### src/rtl/cpu6502_pkg.sv
`default_nettype none
// ---------------------------------------------------------------------------
// Module  : cpu6502_pkg
// Purpose : Shared encodings for the 6502 interrupt sequencer: sequencer
//           state codes, vector addresses, bus direction and P bit indices.
// Rev     : 1.0  initial release
// ---------------------------------------------------------------------------
package cpu6502_pkg;

  // Stack page and vector low-byte addresses
  localparam logic [7:0]  c_stack_page = 8'h01;
  localparam logic [15:0] c_vec_nmi    = 16'hFFFA;
  localparam logic [15:0] c_vec_rst    = 16'hFFFC;
  localparam logic [15:0] c_vec_irq    = 16'hFFFE;

  // Bus direction
  localparam logic c_rw_read  = 1'b0;
  localparam logic c_rw_write = 1'b1;

  // Status register bit positions
  localparam int c_p_bit_i = 2;
  localparam int c_p_bit_b = 4;
  localparam int c_p_bit_u = 5;

  // Sequencer state codes
  localparam logic [2:0] c_st_idle     = 3'd0;
  localparam logic [2:0] c_st_rst_wait = 3'd1;
  localparam logic [2:0] c_st_push_h   = 3'd2;
  localparam logic [2:0] c_st_push_l   = 3'd3;
  localparam logic [2:0] c_st_push_p   = 3'd4;
  localparam logic [2:0] c_st_vec_lo   = 3'd5;
  localparam logic [2:0] c_st_vec_hi   = 3'd6;
  localparam logic [2:0] c_st_load_pc  = 3'd7;

  typedef enum logic [2:0] {
    S_IDLE     = c_st_idle,
    S_RST_WAIT = c_st_rst_wait,
    S_PUSH_H   = c_st_push_h,
    S_PUSH_L   = c_st_push_l,
    S_PUSH_P   = c_st_push_p,
    S_VEC_LO   = c_st_vec_lo,
    S_VEC_HI   = c_st_vec_hi,
    S_LOAD_PC  = c_st_load_pc
  } seq_state_t;

  // Which vector the current sequence fetches (BRK shares the IRQ vector)
  typedef enum logic [1:0] {
    VS_RST = 2'd0,
    VS_NMI = 2'd1,
    VS_IRQ = 2'd2
  } vec_sel_t;

endpackage
`default_nettype wire

### src/rtl/nmi_edge_detect.sv
`default_nettype none
// ---------------------------------------------------------------------------
// Module  : nmi_edge_detect
// Purpose : Falling-edge detector on the (already synchronised) NMI line with
//           a sticky pending bit. o_req also reflects an edge seen in the
//           current cycle so a boundary that coincides with the edge can
//           take the NMI immediately.
// Rev     : 1.0  initial release
// ---------------------------------------------------------------------------
module nmi_edge_detect (
  input  logic clk,
  input  logic rst,
  input  logic i_nmi_n,
  input  logic i_arm,   // edges are ignored while low
  input  logic i_clr,   // NMI sequence accepted this cycle
  output logic o_req
);

  logic r_nmi_prev;
  logic r_pend;
  logic w_fall;

  assign w_fall = r_nmi_prev & ~i_nmi_n & i_arm;
  assign o_req  = r_pend | w_fall;

  // Track the previous line level; keep the request until it is consumed
  always_ff @(posedge clk) begin
    r_nmi_prev <= i_nmi_n;
    if (rst) begin
      r_pend <= 1'b0;
    end else if (i_clr) begin
      r_pend <= 1'b0;
    end else if (w_fall) begin
      r_pend <= 1'b1;
    end
  end

endmodule
`default_nettype wire

### src/rtl/interrupt_sequencer.sv
`default_nettype none
// ---------------------------------------------------------------------------
// Module  : interrupt_sequencer
// Purpose : Drives the 6502 datapath through reset, NMI, IRQ and BRK entry:
//           pushes PCH, PCL, P (interrupts only), fetches the vector and
//           loads it into PC while holding control_unit stalled via busy.
// Rev     : 1.0  initial release
// ---------------------------------------------------------------------------
module interrupt_sequencer
  import cpu6502_pkg::*;
#(
  parameter logic [7:0]  STACK_PAGE = c_stack_page,
  parameter logic [15:0] VEC_NMI    = c_vec_nmi,
  parameter logic [15:0] VEC_RST    = c_vec_rst,
  parameter logic [15:0] VEC_IRQ    = c_vec_irq
) (
  input  logic        clk,
  input  logic        rst,
  input  logic        nmi_n,
  input  logic        irq_n,
  input  logic        brk_req,
  input  logic        instr_boundary,
  input  logic        i_flag,
  input  logic [15:0] pc,
  input  logic [7:0]  p,
  input  logic [7:0]  sp,
  input  logic [7:0]  data_in,
  output logic        busy,
  output logic [15:0] addr,
  output logic [7:0]  data_out,
  output logic        read_write,
  output logic        sp_dec,
  output logic        pc_load,
  output logic [15:0] pc_value,
  output logic        set_i
);

  seq_state_t  r_state;
  vec_sel_t    r_vec_sel;
  logic        r_brk_flag;
  logic [7:0]  r_vec_lo;
  logic [7:0]  r_vec_hi;

  logic        w_nmi_req;
  logic        w_can_accept;
  logic        w_take_nmi;
  logic        w_take_brk;
  logic        w_take_irq;
  logic [15:0] w_vec_base;

  // NMI edges are not recorded while the reset sequence is waiting
  nmi_edge_detect u_nmi_edge (
    .clk     (clk),
    .rst     (rst),
    .i_nmi_n (nmi_n),
    .i_arm   (r_state != S_RST_WAIT),
    .i_clr   (w_take_nmi),
    .o_req   (w_nmi_req)
  );

  assign w_can_accept = (r_state == S_IDLE) && instr_boundary;
  assign w_take_nmi   = w_can_accept && w_nmi_req;
  assign w_take_brk   = w_can_accept && !w_nmi_req && brk_req;
  assign w_take_irq   = w_can_accept && !w_nmi_req && !brk_req && !irq_n && !i_flag;

  assign pc_value = {r_vec_hi, r_vec_lo};

  // Vector base for the sequence in flight
  always_comb begin
    case (r_vec_sel)
      VS_NMI:  w_vec_base = VEC_NMI;
      VS_IRQ:  w_vec_base = VEC_IRQ;
      default: w_vec_base = VEC_RST;
    endcase
  end

  // Sequencer state, vector selection and vector capture
  always_ff @(posedge clk) begin
    if (rst) begin
      r_state    <= S_RST_WAIT;
      r_vec_sel  <= VS_RST;
      r_brk_flag <= 1'b0;
      r_vec_lo   <= 8'h00;
      r_vec_hi   <= 8'h00;
    end else begin
      case (r_state)
        S_IDLE: begin
          if (w_take_nmi) begin
            r_vec_sel  <= VS_NMI;
            r_brk_flag <= 1'b0;
            r_state    <= S_PUSH_H;
          end else if (w_take_brk) begin
            r_vec_sel  <= VS_IRQ;
            r_brk_flag <= 1'b1;
            r_state    <= S_PUSH_H;
          end else if (w_take_irq) begin
            r_vec_sel  <= VS_IRQ;
            r_brk_flag <= 1'b0;
            r_state    <= S_PUSH_H;
          end
        end
        S_RST_WAIT: r_state <= S_VEC_LO;
        S_PUSH_H:   r_state <= S_PUSH_L;
        S_PUSH_L:   r_state <= S_PUSH_P;
        S_PUSH_P:   r_state <= S_VEC_LO;
        S_VEC_LO: begin
          r_vec_lo <= data_in;
          r_state  <= S_VEC_HI;
        end
        S_VEC_HI: begin
          r_vec_hi <= data_in;
          r_state  <= S_LOAD_PC;
        end
        S_LOAD_PC:  r_state <= S_IDLE;
        default:    r_state <= S_IDLE;
      endcase
    end
  end

  // Moore decode of the bus and datapath controls
  always_comb begin
    busy       = 1'b0;
    addr       = 16'h0000;
    data_out   = 8'h00;
    read_write = c_rw_read;
    sp_dec     = 1'b0;
    pc_load    = 1'b0;
    set_i      = 1'b0;
    case (r_state)
      S_RST_WAIT: busy = 1'b1;
      S_PUSH_H, S_PUSH_L, S_PUSH_P: begin
        busy       = 1'b1;
        addr       = {STACK_PAGE, sp};
        read_write = c_rw_write;
        sp_dec     = 1'b1;
        if (r_state == S_PUSH_H) begin
          data_out = pc[15:8];
        end else if (r_state == S_PUSH_L) begin
          data_out = pc[7:0];
        end else begin
          data_out            = p;
          data_out[c_p_bit_u] = 1'b1;
          data_out[c_p_bit_b] = r_brk_flag;
        end
      end
      S_VEC_LO: begin
        busy = 1'b1;
        addr = w_vec_base;
      end
      S_VEC_HI: begin
        busy = 1'b1;
        addr = w_vec_base + 16'd1;
      end
      S_LOAD_PC: begin
        busy    = 1'b1;
        pc_load = 1'b1;
        set_i   = 1'b1;
      end
      default: ;
    endcase
  end

endmodule
`default_nettype wire

### config.mk
export PLATFORM = ihp-sg13g2
export DESIGN_NAME = interrupt_sequencer
export DESIGN_NICKNAME = d
export VERILOG_FILES = /design/src/rtl/cpu6502_pkg.sv /design/src/rtl/nmi_edge_detect.sv /design/src/rtl/interrupt_sequencer.sv
export SDC_FILE = /design/constraint.sdc
export NUM_CORES = 1
export LEC_CHECK = 0
export ABC_AREA = 1
export BUFFER_PORTS_ARGS = -buffer_cell sg13g2_buf_2
export CAP_MARGIN = 20
export CORE_MARGIN = 20
export CORE_UTILIZATION = 45
export CTS_CLUSTER_DIAMETER = 80
export DETAILED_ROUTE_END_ITERATION = 6
export PLACE_DENSITY = 0.92
export SYNTH_ARGS = -nofsm -noshare
export SYNTH_HDL_FRONTEND = slang
export SYNTH_SLANG_ARGS = --single-unit
### constraint.sdc
create_clock -name clk -period 1.3 [get_ports clk]
set_input_delay 0.325 -clock clk [delete_from_list [all_inputs] [get_ports clk]]
set_output_delay 0.325 -clock clk [all_outputs]
set_load 0.01 [all_outputs]
==> flow_summary.yaml, run 1 <==
worst_hold_path:
  holdPathEnd: "u_nmi_edge.r_nmi_prev"
  hold_path_class: "in2reg"
  hold_depth: 1
  hold_start: "nmi_n"
placement:
  placed_cells: 293
  dp_hpwl_mm: 5.737
  placed_area_sq_mm: 0.003495
  io_buffers: 89
  gp_congestion: 0.5032
yosys:
  synth_cell_type_count: 24
  synthSimpleGateAreaFrac_pct: 15.54
  synth.avg_cell_area_sq_um: 14.05
  synth-compound-area-share_pct: 24.21
  syn_inst: 177
  muxShareOfSynthArea_pct: 0
  synthXorXnorAreaFrac_pct: 0.5836
  synth_comb_area_leader: "compound AO/OA/AOI/OAI gates"
  yosysWarnings: 1
  synth_flop_cell: "dfrbpq_1"
  ys_ff_latch: 24
  syn_area_sq_mm: 0.002488
  seq_area_frac_synth_pct: 47.27
route:
  drt-total-wl_mm: 8.163
  wl_metal2_mm: 5.016
  vias_per_cell: 5.508
  postRouteAntennaNets: 0
  drc: 0
  avgRoutedWirePerCell_microns: 25.75
  drt_iter0_drc: 142
  wl_metal4_microns: 511
  wl_metal3_mm: 2.622
  num_vias: 1746
  drt-pass1-iter-count: 4
final_layout:
  final-instance-count-excl-fill: 317
  diodes: 0
  drive_gt1_share_pct: 44.16
  mostFrequentLayoutCells: "98 x buf_2, 24 x tiehi, 23 x inv_1, 23 x o21ai_1, 23 x a21oi_1"
  design_area_sq_mm: 0.003934
  layout_commonest_cell: "buf_2"
  area_delta_synth_final_pct: 58.13
  nets: 366
sta:
  min_period_ns: 1.415
  fanout_violations: 0
  fin_worst_skew_ns: 0.004502
  worst_slew_pin_slew_ns: 0.1889
  rsz0062_at_grt: "yes"
  slew_headroom_pct: 92.47
  max_freq_ghz: 0.7065
  hold_ws_ns: 0.2224
  finalHoldViolCount: 0
  maxSlewViolCount: 0
  setup_violations: 25
  period_share_pct: 108.9
  postLayoutSetupSlackWorst_ns: -0.1154
global_routing:
  grt_pass1_vias: 1608
  grt_usage_pct: 8.145
  grt_pass1_wl_mm: 11.14
  overflow: 0
  grt_start_max_net_pins: 9
  antenna_found_initial: 0
job:
  drv_cap: 0
worst_setup_path:
  rrSetupSlack_ns: 0.08
  endpoint_kind: "output pin"
  cp-start-kind: "register"
  cp_data_arrival_time_ns: 1.09
  setup.worst_path.class: "reg2out"
  critPathRequiredTime_ns: 0.98
  r2r_start: "r_state[2]"
  ff2ff_path_depth: 7
  r2r-end: "r_vec_hi[7]"
  cp_max_fo: 5
outcome:
  status: "complete, but fails checks"
  violations: "negative setup slack"
clock_tree:
  insertion_delay_ns: 0.20
  cts_made_buffers: 5
  clk_pin_slew_ns: 0.04
  clockBufferDepth: 2
  cts_tree: "done"
  cts_sinks: 24
  cts-root-buf: "buf_4"
  cts_max_level: 2
power_and_ir_drop:
  p_leak_nw: 104.2
  ir_drop_uv: 14390
  power_density_mw_per_mm2: 556.4
floorplanning:
  start_util_pct: 49.46
  core_area_sq_mm: 0.005030
  die_w_microns: 114.4
  die_area_sq_mm: 0.01308
  num_rows: 18
  taps: 0
  die_h_microns: 114.4
  io_pins: 92
per-stage QoR:
stage / power (mW) / util [%] / setup WS [ns] / setup TNS [ns]
final: 2.189 / 78.21 / -0.1154 / -1.483
after global routing: 2.276 / 78.21 / -0.1635 / -3.103
after CTS: 2.119 / 76.48 / -0.05739 / -0.6994
after detailed placement: 1.724 / 69.48 / 0.06522 / 0
after global placement: 1.703 / 69.48 / 0.08269 / 0
after floorplan: 1.437 / - / 0.1037 / 0
cell families (layout without fill, tap and decap cells):
| group | Yosys count | after routing |
|---|---|---|
| compound gates | 62 | 62 |
| simple gates | 45 | 45 |
| buf+inv | 44 | 161 |
| flops | 24 | 24 |
| other cells | 1 | 24 |
| xor+xnor | 1 | 1 |
synthesized netlist by cell type, types with 2 or more instances:
cell type / count / area (sq um)
a21o_1: 6 / 76.20
a21oi_1: 25 / 226.8
a22oi_1: 7 / 75.94
buf_1: 13 / 94.35
dfrbpq_1: 24 / 1176
inv_1: 24 / 130.6
inv_2: 3 / 21.77
inv_4: 2 / 21.77
nand2_1: 21 / 152.4
nand2_2: 3 / 32.66
nand3_1: 6 / 54.43
nor2_1: 6 / 43.55
nor2_2: 2 / 21.77
nor2b_1: 2 / 18.14
nor3_2: 2 / 32.66
o21ai_1: 23 / 208.7
worst max path at each step:
stage          startpoint     endpoint  cells past startpoint
3_3_place_gp   r_state[1]  data_out[2]                      7
3_5_place_dp   r_state[1]  data_out[7]                      7
4_1_cts        r_state[0]  data_out[0]                      7
2_1_floorplan  r_state[1]      addr[2]                      7
6_report       r_state[0]  data_out[5]                      7
5_1_grt        r_state[0]  data_out[5]                      7
report_power, final:
group	switching, mW	internal [mW]
logic	0.398	0.370
registers	0.0317	1.10
clock network	0.151	0.142
total	0.581	1.61
critical path: stages (launching register included):
cell and delay, ns:
dfrbpq_2 0.22, inv_4 0.04, nor3_2 0.13, buf_2 0.15
buf_2 0.10, buf_1 0.08, a221oi_1 0.07, buf_2 0.10
repair_timing:
action / CTS / global route
setup buffers: 16 / 3
gates resized for setup: 28 / 14
pin swaps: 11 / 9
hold buffers: 0 / 0
endpoints found under the setup margin: 25 / 27
final cells by class:
type / count / area [sq um]
tie cells: 24 / 174.2
repair buffers: 127 / 1268
clock buffers: 5 / 72.58
inverters: 29 / 186.9
flip-flops and latches: 24 / 1181
multi-input cells: 108 / 1051
fillers: 201 / 1096
registers in the layout, summed over array words and instances, names as in the netlist:
signal	flops
r_vec_sel	2
r_vec_hi	8
u_nmi_edge.r_pend	1
r_brk_flag	1
u_nmi_edge.r_nmi_prev	1
r_vec_lo	8
r_state	3
routing by layer:
metal / up-vias / track usage [%] / share of wire [%]
Metal1: 855 / - / -
Metal2: 796 / 25.48 / 61
Metal3: 93 / 9.078 / 32
Metal4: 2 / 0.1868 / 6.3
Metal5: - / 0 / 0.15
Note: power is estimated with default switching activity, not from simulation.
==> run 2: changes to the inputs <==
--- a/config.mk
+++ b/config.mk
@@ -8,10 +8,12 @@
 export ABC_AREA = 1
 export BUFFER_PORTS_ARGS = -buffer_cell sg13g2_buf_2
 export CAP_MARGIN = 20
-export CORE_MARGIN = 20
+export CORE_MARGIN = 24
 export CORE_UTILIZATION = 45
 export CTS_CLUSTER_DIAMETER = 80
+export CTS_CLUSTER_SIZE = 7
 export DETAILED_ROUTE_END_ITERATION = 6
+export HOLD_SLACK_MARGIN = 0.03
 export PLACE_DENSITY = 0.92
 export SYNTH_ARGS = -nofsm -noshare
 export SYNTH_HDL_FRONTEND = slang
==> run 2 against run 1 <==
- critical path depth rose by 2
- sequential power barely moved
- clock-buffer cell count did not move
- total power up 7.1%
- setup slack worse by 0.033 ns
- largest power group unchanged
- non-clock buffer count up 3
- clock skew fell by 0.00056 ns
- the flow still finishes with violations (negative setup slack)
- clock power about the same
- register-to-register slack about the same
- final cell count increased by 0.95%
- cell area grew 5.4%
==> flow_summary.yaml, run 2 (same netlist as run 1, synthesis figures left out) <==
final_layout:
  nets: 369
  reg_top3: "r_vec_hi x8, r_vec_lo x8, r_state x3"
  diodes: 0
  layout_commonest_cell: "buf_2"
  mostFrequentLayoutCells: "90 x buf_2, 24 x inv_1, 24 x tiehi"
  drive_gt1_share_pct: 45.63
  area_delta_synth_final_pct: 66.59
floorplanning:
  die_area_sq_mm: 0.01497
  start_util_pct: 46.86
  num_rows: 19
  die_h_microns: 122.4
  die_w_microns: 122.4
  io_pins: 92
  taps: 0
  core_area_sq_mm: 0.005309
sta:
  max_freq_ghz: 0.6904
  rsz0062_at_grt: "yes"
  postLayoutSetupSlackWorst_ns: -0.1484
  maxSlewViolCount: 0
  slew_headroom_pct: 91.88
  fin_worst_skew_ns: 0.003944
  worst_slew_pin_slew_ns: 0.2035
  finalHoldViolCount: 0
  period_share_pct: 111.4
  setup_violations: 26
  fanout_violations: 0
  min_period_ns: 1.448
power_and_ir_drop:
  p_leak_nw: 116.5
  internal_power_mw: 1.729
  ir_drop_uv: 6076
  sequentialPowerShare_pct: 48.0
  p_comb_share_pct: 39.5
  power_density_mw_per_mm2: 565.8
  switching_share_pct: 26.26
  p_clk_share_pct: 12.5
  p_total_mw: 2.345
  switching_power_mw: 0.6157
global_routing:
  grt_start_max_net_pins: 9
  grt_pass1_vias: 1575
  overflow: 0
  antenna_found_initial: 0
  grt_pass1_wl_mm: 11.06
  grt_usage_pct: 6.989
worst_hold_path:
  hold_depth: 1
  holdPathEnd: "u_nmi_edge.r_nmi_prev"
  hold_path_class: "in2reg"
  hold_start: "nmi_n"
clock_tree:
  cts_sinks: 24
  cts_tree: "done"
  clk_pin_slew_ns: 0.04
  cts_made_buffers: 5
  insertion_delay_ns: 0.19
  cts-root-buf: "buf_4"
  cts_max_level: 2
  hold_buffers: 0
  clockBufferDepth: 2
outcome:
  status: "complete, but fails checks"
  violations: "negative setup slack"
worst_setup_path:
  cp_slowest_cell: "dfrbpq_2"
  r2r-end: "r_state[1]"
  cpPeakStageDelay_ns: 0.20
  r2r_start: "r_state[0]"
  rrSetupSlack_ns: 0.09
  cp_data_arrival_time_ns: 1.12
  worst_path_most_repeated_cell: "inv_4"
  cp_max_fo: 3
  setup.worst_path.class: "reg2out"
  endpoint_kind: "output pin"
  critPathRequiredTime_ns: 0.98
  ff2ff_path_depth: 9
  path_cells: "inv_4, buf_8, nand3_1, nand2_2, nor2_2, inv_4, buf_1, a21o_1, buf_2"
  cp-start-kind: "register"
placement:
  post-place-ws_ns: 0.03131
  gp_congestion: 0.5328
  dp_hpwl_mm: 5.954
  io_buffers: 89
route:
  drc: 0
  drt-total-wl_mm: 8.987
  num_vias: 1819
  avgRoutedWirePerCell_microns: 28.08
  postRouteAntennaNets: 0
  vias_per_cell: 5.684
  drt-pass1-iter-count: 4
  drt_iter0_drc: 208
job:
  drv_cap: 0
==> run 2: changes by cell type in the layout (fill, tap and decap cells not counted), moves of 2 or more <==
cell	change
a21oi_1	-4
a21oi_2	+4
buf_1	-2
buf_2	-8
buf_4	+2
buf_8	+11
nand2_1	+2
nand2_2	-2
==> run 2: power by group through the flow <==
stage / sequential [mW] / combinational (mW) / clock (mW)
after global routing: 1.13 / 0.992 / 0.332
after floorplan: 1.14 / 0.297 / 0
after CTS: 1.12 / 0.726 / 0.303
final: 1.13 / 0.927 / 0.292
after global placement: 1.13 / 0.583 / 0
after detailed placement: 1.13 / 0.600 / 0
==> run 2: cell type report <==
cell class | instances | area, sq um
tie | 24 | 174.2
multi-input combinational | 108 | 1065
inverter | 29 | 181.4
clock buffer | 5 | 72.58
fill | 205 | 1165
sequential | 24 | 1181
timing repair buffer | 130 | 1470
==> run 2: metrics by stage <==
stage	hold WS (ns)	setup TNS, ns	cell area (sq um)	utilization, %	instances
final	0.2284	-2.519	4144	78.06	320
after global routing	0.2128	-3.982	4144	78.06	320
after CTS	0.2216	-1.154	3876	73.00	317
after detailed placement	0.2797	0	3485	65.65	294
after global placement	0.2747	0	3485	65.65	294
after floorplan	0.2772	0	2654	-	200
==> run 2: per-layer routing <==
metal   vias to the layer above  GRT usage (%)  routed length, microns
Metal5                        -              0                       2
Metal2                      846          21.85                    5334
Metal3                      110          7.906                    2848
Metal4                        2              0                     801
Metal1                      861              -                       -
==> run 2: worst max path at each step <==
stage / startpoint / endpoint / cells past startpoint
5_1_grt: r_state[0] / data_out[0] / 8
3_5_place_dp: r_state[1] / data_out[0] / 8
3_3_place_gp: r_state[1] / data_out[0] / 8
4_1_cts: r_state[1] / addr[0] / 8
2_1_floorplan: r_state[1] / addr[2] / 7
6_report: r_state[1] / addr[5] / 9
==> run 2: what timing repair did <==
action,in CTS,in global routing
setup endpoints to repair,25,33
pin swaps,11,7
gates resized for setup,31,29
setup buffers,18,6
==> run 2: worst max-delay path: cells and delay by family, from the launching register on <==
kind / cells / cell delay, ns
AND/OR/NAND/NOR: 3 / 0.27
AO/OA/AOI/OAI: 1 / 0.11
flip-flops: 1 / 0.20
buffers and inverters: 5 / 0.35
